$ cat src/rtl/rsa_modexp_arbiter.sv
// rsa_modexp_arbiter: round-robin sharing of one modexp engine between two ports.
// Optional WAIT watchdog with engine abort is enabled by defining RSA_ARB_TIMEOUT_EN.
module rsa_modexp_arbiter #(
    parameter int WIDTH = 64,
    parameter int TIMEOUT_CYCLES = 4096
) (
    input  logic             clk,
    input  logic             reset,
    input  logic             req0,
    input  logic [WIDTH-1:0] base0,
    input  logic [WIDTH-1:0] exp0,
    input  logic [WIDTH-1:0] mod0,
    input  logic             req1,
    input  logic [WIDTH-1:0] base1,
    input  logic [WIDTH-1:0] exp1,
    input  logic [WIDTH-1:0] mod1,
    output logic             gnt0,
    output logic             gnt1,
    output logic             done0,
    output logic             done1,
    output logic [WIDTH-1:0] result0,
    output logic [WIDTH-1:0] result1,
    output logic             err0,
    output logic             err1,
    output logic             eng_start,
    output logic [WIDTH-1:0] eng_base,
    output logic [WIDTH-1:0] eng_exp,
    output logic [WIDTH-1:0] eng_mod,
    output logic             eng_abort,
    input  logic             eng_done,
    input  logic [WIDTH-1:0] eng_result
);
    typedef enum logic [1:0] {IDLE, ISSUE, WAIT, RESP} state_t;
    state_t state, state_nx;
    logic owner, last_served, pick, timeout, finish;

    // a lone request wins outright; a tie goes to the port not served last
    assign pick = (req0 && req1) ? ~last_served : req1;
    assign finish = state == WAIT && (eng_done || timeout);

`ifdef RSA_ARB_TIMEOUT_EN
    localparam int CW = $clog2(TIMEOUT_CYCLES + 1);
    logic [CW-1:0] cnt;
    logic aborted;
    assign timeout = state == WAIT && !eng_done && cnt == CW'(TIMEOUT_CYCLES - 1);
    always_ff @(posedge clk or posedge reset) begin
        if (reset) begin
            cnt <= '0;
            aborted <= 1'b0;
            err0 <= 1'b0;
            err1 <= 1'b0;
        end else begin
            cnt <= state == WAIT ? cnt + 1'b1 : '0;
            aborted <= timeout;
            if (finish && !owner) err0 <= timeout;
            if (finish && owner) err1 <= timeout;
        end
    end
    assign eng_abort = state == RESP && aborted;
`else
    assign timeout = 1'b0;
    assign err0 = 1'b0;
    assign err1 = 1'b0;
    assign eng_abort = 1'b0;
`endif

    always_ff @(posedge clk or posedge reset) begin
        if (reset) state <= IDLE;
        else state <= state_nx;
    end

    always_comb begin
        state_nx = state == IDLE  ? ((req0 || req1) ? ISSUE : IDLE) :
                   state == ISSUE ? WAIT :
                   state == WAIT  ? (finish ? RESP : WAIT) : IDLE;
    end

    always_comb begin
        gnt0 = state == ISSUE && !owner;
        gnt1 = state == ISSUE && owner;
        done0 = state == RESP && !owner;
        done1 = state == RESP && owner;
        eng_start = state == ISSUE;
    end

    always_ff @(posedge clk or posedge reset) begin
        if (reset) begin
            owner <= 1'b0;
            last_served <= 1'b1;
            eng_base <= '0;
            eng_exp <= '0;
            eng_mod <= '0;
            result0 <= '0;
            result1 <= '0;
        end else begin
            if (state == IDLE && (req0 || req1)) begin
                owner <= pick;
                eng_base <= pick ? base1 : base0;
                eng_exp <= pick ? exp1 : exp0;
                eng_mod <= pick ? mod1 : mod0;
            end
            // a watchdog abort leaves a zero result
            if (finish && !owner) result0 <= eng_done ? eng_result : '0;
            if (finish && owner) result1 <= eng_done ? eng_result : '0;
            if (state == RESP) last_served <= owner;
        end
    end
endmodule

$ cat config.mk
export PLATFORM = ihp-sg13g2
export DESIGN_NAME = rsa_modexp_arbiter
export DESIGN_NICKNAME = d
export VERILOG_FILES = /design/src/rtl/rsa_modexp_arbiter.sv
export SDC_FILE = /design/constraint.sdc
export NUM_CORES = 1
export LEC_CHECK = 0
export ABC_CLOCK_PERIOD_IN_PS = 23100
export BUFFER_PORTS_ARGS = -buffer_cell sg13g2_buf_2
export CAP_MARGIN = 20
export CORE_AREA = 22 22 317 320
export CTS_CLUSTER_SIZE = 6
export DETAILED_ROUTE_END_ITERATION = 6
export DIE_AREA = 0 0 339 342
export GPL_TIMING_DRIVEN = 0
export PLACE_DENSITY = 0.61
export SYNTH_ARGS = -nofsm -noshare
export SYNTH_HDL_FRONTEND = slang
export SYNTH_SLANG_ARGS = --single-unit
$ cat constraint.sdc
create_clock -name clk -period 23.1 [get_ports clk]
set_input_delay 5.775 -clock clk [delete_from_list [all_inputs] [get_ports clk]]
set_output_delay 5.775 -clock clk [all_outputs]
set_load 0.1 [all_outputs]
Yosys cells after proc, flatten, opt, wreduce, memory -nomap -nowiden
Index checks and enable logic that the tools add are counted.
{ "classes": {"n_eq_ne": 3, "n_mux": 10, "bitwise": 1, "n_reduce_logical": 12} }
{ "op_table": {"columns": ["operator", "n"], "rows": [
  ["64-bit two-way mux", 4],
  ["1-bit logical AND", 9],
  ["2-bit two-way mux", 3],
  ["2-bit equality test (second input constant)", 2],
  ["1-bit two-way mux", 3],
  ["2-bit by 1-bit equality test with 1-bit output (second input constant)", 1],
  ["2-bit logical NOT", 1],
  ["1-bit logical NOT", 1],
  ["1-bit logical OR", 1],
  ["1-bit inverter", 1]
]} }
{ "totals": {"reg_bits": 324, "inputBits": 453, "out_inout_bits": 328, "word_cells": 34} }

Logic depth before layout (Yosys ltp)
Gate-level depths: netlist (run 1).
{ "depth": {"word_depth": 6, "depth_mapped": 8} }

Worst setup path before layout (run 1)
No wires, ideal clock.
{ "synth_timing": {"path_type": "flip-flop to output port", "start": "register state[0]", "end": "output gnt0", "arrival_ns": 1.401, "required_time_ns": 17.325, "slack_ns": 15.924, "path_stages_with_launch": 3, "path_buffers": 0, "path_cell_list": "dfrbpq_1 -> nor2b_1 -> and2_1"} }
{ "synth_between": {"elab_chain_len": 2} }
{ "synth_rtl": {"columns": ["element", "line_no", "text"], "rows": [
  ["start: declaration", "34", "state_t state, state_nx;"],
  ["start signal: assignment", "69", "else state <= state_nx;"],
  ["2-bit by 1-bit equality test with 1-bit output", null, null],
  ["net eng_start", "25", "output logic eng_start,"],
  ["1-bit logical AND", "79", "gnt0 = state == ISSUE && !owner;"],
  ["end: declaration", "17", "output logic gnt0,"]
]} }
The timed path passes the listed nets, and every way through them passes these cells.

Final worst setup path (run 1)
{ "layout_timing": {"start": "input eng_done", "end": "register result0[21]"} }
{ "layout_between": {"elab_chain_len": 2, "word_cells_on_any_way": 3, "cone_classes": "1 x mux; 2 x reduce/logical"} }
{ "layout_rtl": {"columns": ["element", "line_no", "text"], "rows": [
  ["start: declaration", "30", "input logic eng_done,"],
  ["1-bit logical AND", "39", "assign finish = state == WAIT && (eng_done || timeout);"],
  ["1-bit logical AND", "103", "if (finish && !owner) result0 <= eng_done ? eng_result : '0;"],
  ["end signal: assignment", "103", null],
  ["end: declaration", "21", "output logic [WIDTH-1:0] result0,"]
]} }
Parallel ways exist; a longest one is shown, timed or not.
A chain may end at the register's enable or synchronous reset.

==> results.yml, run 1 <==
yosys:
  syn_inst: 1626
  portion_of_the_post_synthesis_area_used_by_sequential_elements_pct: 52.7
  yosys.cell_count.top_type: "sg13g2_dfrbpq_1"
  post_synth_num_cell_types: 24
  post_synth_most_frequent_cells: "sg13g2_dfrbpq_1 (324), sg13g2_and2_1 (194), sg13g2_inv_1 (194)"
  syn_area_um2: 30100
  yosys.area.top_type: "sg13g2_dfrbpq_1"
  synth_top_flop_cell: "sg13g2_dfrbpq_1"
  synth_warnings: 1
  ys_ff_latch: 324
  synth_top_area_share_pct: 52.7
  netlist_top_cells_area: "sg13g2_dfrbpq_1 (53%), sg13g2_a221oi_1 (9.3%), sg13g2_mux2_1 (7.7%)"
  syn_area_per_cell_um2: 18.5
worst_setup_path:
  path_class: "in -> reg"
  cp.arrival_ps: 7240
  worstReg2RegEnd: "result0[21]$_DFFE_PP0P_"
  critical_path.top_delay_family: "buffers and inverters"
  timing.reg2reg.setup_slack_ps: 21310
  worstPathRequired_ps: 23260
  setup.worst_path.start_class: "input pin"
  critPathLaunch: "eng_done"
  critical_path.endpoint_type: "register"
  crit_end: "result0[21]$_DFFE_PP0P_"
  cp_cell_sequence: "buf_2 > nand3b_1 > nor2_2 > buf_8 > buf_1 > buf_8 > buf_1 > mux2_1"
  worstPathMaxFanout: 8
  reg2regPathDepth: 7
  worstPathBufferInverterCount: 5
  worst_path_largest_cell_delay_ps: 340
  regToRegStartpoint: "state[1]$_DFF_PP0_"
  critical_path_cell_count: 8
  critical-path-slowest-cell: "sg13g2_buf_1"
final_layout:
  proportion_of_layout_cells_with_a_drive_suffix_above_1_pct: 36.5
  area_growth_syn_to_layout_pct: 39.0
  total_number_of_nets_in_the_final_design: 3162
  final_cell_area_um2: 41800
  fillerInstances: 5057
  antennaDiodeCount: 0
cts:
  worst_skew_pair.late_latency_ps: 290
  max-clock-path-buffers: 3
  post_cts_resize_count: 0
  numCtsBuffers: 63
  clock_sink_count: 324
  clkTransAtPathRegs_ps: 20
  clock_tree.htree_level_count: 3
  cts_root_buf: "sg13g2_buf_16"
  holdBufCountCts: 0
  cts_setup_buffers: 0
  cts_tree: "built"
run_status:
  outcome: "completed"
timing:
  grt_setup_unrepaired: "false"
  fin_worst_skew_ps: 9.41
  hold_viol: 0
  number_of_endpoints_failing_setup_at_the_final_stage: 0
  worstMarginPinSlew_ps: 442
  period_share_pct: 30.6
  fin_tns_setup_ps: 0
  worst_slew_margin_rel_pct: 82.4
  upper_clock_frequency_limit_mhz: 141
  drv_fanout: 0
  final-max-slew-violation-count: 0
  finalWorstPathRequiredPeriod_ps: 7080
floorplanning:
  floorplan.tapcells: 0
  fp.coreArea_um2: 86900
  die_area_um2: 116000
  die_width_um: 339
  die_ht_um: 342
  initial_core_util_pct: 34.6
  io_pins: 781
  rows: 78
power:
  power.total_mw: 3.60
  irDropWorstVdd_mv: 1.88
  power.density_cell_area_nw_per_um2: 86.0
  leakage_nw: 3140
worst_hold_path:
  timing.hold.worst.class: "reg -> reg"
  startpoint_of_the_worst_hold_path: "eng_exp[10]$_DFFE_PP0P_"
global_route:
  grt_pass1_vias: 18244
  grt_antenna_before_repair: 0
  first_pass_grt_wire_length_mm: 161
  maximum_number_of_pins_on_one_net_before_global_route_repair: 9
  grt_remaining_overflow: 0
  grt_usage_pct: 12.8
detailed_routing:
  final_antenna_net_count: 0
  drt_first_pass_iters: 7
  drt-initial-drc-count: 1687
  drt-wirelength-per-cell_um: 43.6
  route.detailed.drc: 0
  vias_per_inst: 6.55
  route.final.wire_length_mm: 118
  dr_total_vias: 17744
place:
  gpl_wtd_cong: 0.668
  placement.cell_area_um2: 38900
  final_hpwl_dp_mm: 99.1
  port_buffers: 776
run:
  count_of_maximum_capacitance_violations: 0
layout by cell type, fill, tap and decap left out:
cell type	Yosys	layout
sg13g2_and2_1	194	194
sg13g2_xor2_1	1	1
sg13g2_nor2_1	2	2
sg13g2_a22oi_1	192	192
sg13g2_buf_2	89	865
sg13g2_inv_1	194	194
sg13g2_nor3_1	1	1
sg13g2_buf_4	20	20
sg13g2_nand3b_1	1	1
sg13g2_dfrbpq_1	324	324
sg13g2_inv_2	2	2
sg13g2_buf_8	34	34
sg13g2_a221oi_1	192	192
sg13g2_buf_16	1	66
sg13g2_nand2_1	2	2
sg13g2_buf_1	47	287
sg13g2_nor2_2	2	2
sg13g2_nand2b_1	1	1
sg13g2_o21ai_1	192	192
sg13g2_mux2_1	128	128
sg13g2_or2_1	1	1
sg13g2_a21o_1	3	3
sg13g2_tielo	1	3
sg13g2_nor2b_1	2	2
routing by layer:
| metal | wire length (um) | global-route usage [%] |
|---|---|---|
| Metal5 | 116 | 0 |
| Metal4 | 5940 | 0.701 |
| Metal3 | 56500 | 21.9 |
| Metal2 | 55600 | 29.2 |
state kept, by name, indices dropped and copies added (netlist names):
signal and count:
result1 64, eng_exp 64, eng_base 64, eng_mod 64, last_served 1, result0 64
state 2, owner 1
logic make-up (layout without fill, tap and decap cells):
| kind of cell | count (synthesis) | in the layout | synth area share, % |
|---|---|---|---|
| AO/OA/AOI/OAI | 579 | 579 | 22.1 |
| XOR/XNOR | 1 | 1 | 0.0482 |
| buffers and inverters | 387 | 1468 | 11.2 |
| flip-flops | 324 | 324 | 52.7 |
| multiplexers | 128 | 128 | 7.72 |
| other | 1 | 3 | 0.0241 |
| AND/OR/NAND/NOR | 206 | 206 | 6.21 |
cell type report:
type                            instances  area [um^2]  share of cell area (%)
Clock buffer                           65         2950                    7.05
Inverter                              196         1070                    2.56
Multi-Input combinational cell        914        10900                    26.0
Timing Repair Buffer                 1016         8780                    21.0
Buffer                                191         2290                    5.46
Tie cell                                3         21.8                  0.0520
Sequential cell                       324        15900                    37.9
worst min-delay path by stage:
| stage | endpoint | depth (start not counted) |
|---|---|---|
| 2_1_floorplan | state[1]$_DFF_PP0_ | 1 |
| 3_3_place_gp | eng_exp[35]$_DFFE_PP0P_ | 2 |
| 3_5_place_dp | eng_exp[58]$_DFFE_PP0P_ | 2 |
| 4_1_cts | eng_base[22]$_DFFE_PP0P_ | 2 |
| 5_1_grt | eng_base[29]$_DFFE_PP0P_ | 2 |
| 6_report | eng_exp[10]$_DFFE_PP0P_ | 2 |
where the power goes:
part	internal, mW	switching, mW	total (mW)
combinational	0.409	1.36	1.77
sequential	1.14	0.0936	1.23
clock	0.408	0.194	0.604
per-stage QoR:
step                      instances  utilization [%]  hold slack [ps]  worst slack [ps]
after floorplan                1628                -              277             11660
after global placement         2404             42.8              285              9110
after detailed placement       2644             44.8              287             15690
after CTS                      2709             48.2              295             16020
after global routing           2709             48.2              302             15940
final                          2709             48.2              294             16020
worst register-to-register path: stages, from the launching register on:
cell,delay [ps]
sg13g2_dfrbpq_1,220
sg13g2_nand3b_1,190
sg13g2_nor2_2,100
sg13g2_buf_8,100
sg13g2_buf_1,340
sg13g2_buf_8,180
sg13g2_buf_1,280
sg13g2_mux2_1,240
Power figures use the tool's default switching activity.
==> run 2, diff against run 1 <==
ABC_AREA = 1   (was unset)
ABC_CLOCK_PERIOD_IN_PS = 6140   (was 23100)
CORE_AREA = 22 22 321 324   (was 22 22 317 320)
DIE_AREA = 0 0 343 346   (was 0 0 339 342)
PLACE_DENSITY = 0.63   (was 0.61)
clock period = 6.14 ns   (was 23.1 ns; I/O delays follow)
==> results.yml, run 2 <==
run_status:
  outcome: "completed"
timing:
  worstMarginPinSlew_ps: 603
  period_share_pct: 47.9
  fin_worst_skew_ps: 7.26
  postLayoutSetupSlackWorst_ps: 3200
  fin_tns_setup_ps: 0
  finalWorstPathRequiredPeriod_ps: 2940
  grt_setup_unrepaired: "false"
  upper_clock_frequency_limit_mhz: 340
  number_of_endpoints_failing_setup_at_the_final_stage: 0
  drv_fanout: 0
  hold_viol: 0
  final-max-slew-violation-count: 0
  fin_worst_hold_slack_ps: 285
  worst_slew_margin_rel_pct: 75.9
final_layout:
  final_common_cell: "sg13g2_buf_2"
  fillerInstances: 5396
  final_cell_count_no_fill: 3186
  antennaDiodeCount: 0
  final_cell_area_um2: 42400
  utilization_pct: 47.6
  proportion_of_layout_cells_with_a_drive_suffix_above_1_pct: 30.8
  multi_input_area_um2: 9930
  area_growth_syn_to_layout_pct: 36.6
  layout_common_cells: "sg13g2_buf_2 (812), sg13g2_nand2_1 (705), sg13g2_inv_1 (449), sg13g2_nand3_1 (386), sg13g2_dfrbpq_1 (324)"
  total_number_of_nets_in_the_final_design: 3639
  final-seq-area_um2: 15900
yosys:
  ys_ff_latch: 324
  synth_warnings: 1
  yosys.cell_count.top_type: "sg13g2_nand2_1"
  syn_area_per_cell_um2: 14.4
  post_synth_num_cell_types: 20
  post_synth_most_frequent_cells: "sg13g2_nand2_1 (705), sg13g2_inv_1 (450), sg13g2_nand3_1 (386)"
  yosys.area.top_type: "sg13g2_dfrbpq_1"
  syn_inst: 2156
  portion_of_the_post_synthesis_area_used_by_sequential_elements_pct: 51.1
  syn_area_um2: 31100
  synth_top_flop_cell: "sg13g2_dfrbpq_1"
  netlist_top_cells_area: "sg13g2_dfrbpq_1 (51%), sg13g2_nand2_1 (16%), sg13g2_nand3_1 (11%)"
  synth_top_area_share_pct: 51.1
worst_setup_path:
  worstPathRequired_ps: 6300
  critical_path.endpoint_type: "register"
  worstPathMaxFanout: 8
  path_class: "in -> reg"
  most_common_cell_on_crit_path: "sg13g2_buf_8"
  worstPathBufferInverterCount: 7
  cp.arrival_ps: 3100
  worst_path_largest_cell_delay_ps: 370
  setup.worst_path.start_class: "input pin"
  cp_cell_sequence: "buf_2 > nand2_2 > buf_8 > nand2_2 > buf_8 > buf_16 > buf_1 > buf_8 > buf_1 > nand2_1 > nand3_1 > nand2_1"
  critical-path-slowest-cell: "sg13g2_buf_1"
  critical_path.top_delay_family: "buffers and inverters"
global_route:
  grt_remaining_overflow: 0
  grt_util_metal3_pct: 20.2
  gr-usage-metal4_pct: 0.816
  first_pass_grt_wire_length_mm: 155
  grt_most_used_layer: "Metal2"
  global_route.usage.metal2_pct: 27.3
  grt_antenna_before_repair: 0
  grt_usage_pct: 11.9
  grt_pass1_vias: 18567
  maximum_number_of_pins_on_one_net_before_global_route_repair: 9
detailed_routing:
  route.final.wire_length_mm: 112
  vias_per_inst: 5.63
  route.detailed.drc: 0
  dr_total_vias: 17953
  drt_first_pass_iters: 7
  drt-initial-drc-count: 1165
  final_antenna_net_count: 0
  drt-wirelength-per-cell_um: 35.2
power:
  leakage_nw: 3210
  power.total_mw: 13.3
  irDropWorstVdd_mv: 19.7
  power.density_cell_area_nw_per_um2: 313
cts:
  holdBufCountCts: 0
  numCtsBuffers: 63
  cts_setup_buffers: 0
  post_cts_resize_count: 0
  clkTransAtPathRegs_ps: 20
  clock_tree.htree_level_count: 3
  worst_skew_pair.late_latency_ps: 290
  max-clock-path-buffers: 3
  cts_root_buf: "sg13g2_buf_16"
  cts_tree: "built"
  clock_sink_count: 324
floorplanning:
  die_ht_um: 346
  rows: 79
  fp.coreArea_um2: 89200
  initial_core_util_pct: 34.9
  io_pins: 781
  die_width_um: 343
  die_area_um2: 119000
  floorplan.tapcells: 0
place:
  gpl_wtd_cong: 0.654
  preCtsSetupSlack_ps: 2870
  port_buffers: 776
  final_hpwl_dp_mm: 95.7
  total_placed_cells_including_tap_cells: 3121
  placement.cell_area_um2: 39500
run:
  count_of_maximum_capacitance_violations: 0
worst_hold_path:
  timing.hold.worst.class: "reg -> reg"
==> run 2: changes by cell type after synthesis, sizes merged, moves of 64 or more <==
cell / before / now
nand2: 2 / 708
nand3: 0 / 386
inv: 196 / 454
and2: 194 / 0
a221oi: 192 / 0
a22oi: 192 / 0
mux2: 128 / 0
o21ai: 192 / 128
==> run 2: report_power, final <==
part / total (mW) / switching (mW) / internal (mW)
registers: 4.61 / 0.347 / 4.26
logic: 6.39 / 4.95 / 1.44
clock network: 2.26 / 0.727 / 1.53
==> run 2: cell families (layout without fill, tap and decap cells) <==
group / Yosys count / after routing / synth area share, %
AOI/OAI and AO/OA: 131 / 131 / 3.84
buffers and inverters: 596 / 1624 / 16.9
DFF: 324 / 324 / 51.1
other: 1 / 3 / 0.0234
and+or+nand+nor: 1104 / 1104 / 28.1
==> run 2: layout make-up <==
cell class,instances,share of cell area [%]
clock buffer,65,6.95
buffer,142,6.56
sequential,324,37.4
multi-input combinational,1235,23.4
tie,3,0.0513
timing repair buffer,963,19.8
inverter,454,5.85
==> run 2: layer usage <==
metal	wire (um)	up-vias
Metal1	-	8845
Metal5	134	-
Metal4	5520	4
Metal3	53800	591
Metal2	52800	8513
==> run 2: worst register-to-register path: cells and delay by family, from the launching register on <==
family	cells	stage delay (ps)
buffers and inverters	6	1100
DFF	1	210
and+or+nand+nor	4	420
==> run 2: path summary, 6_finish.rpt <==
path,start,end,slack [ps],cells after the start
max in group asynchronous,reset,result0[21]$_DFFE_PP0P_,3340,7
worst max-delay path,req0,eng_mod[15]$_DFFE_PP0P_,3200,12
worst min register to register,result0[59]$_DFFE_PP0P_,result0[59]$_DFFE_PP0P_,280,2
worst min-delay path,result0[59]$_DFFE_PP0P_,result0[59]$_DFFE_PP0P_,280,2
min in group asynchronous,reset,eng_mod[52]$_DFFE_PP0P_,1860,4
worst max register to register,state[1]$_DFF_PP0_,eng_mod[22]$_DFFE_PP0P_,4280,10
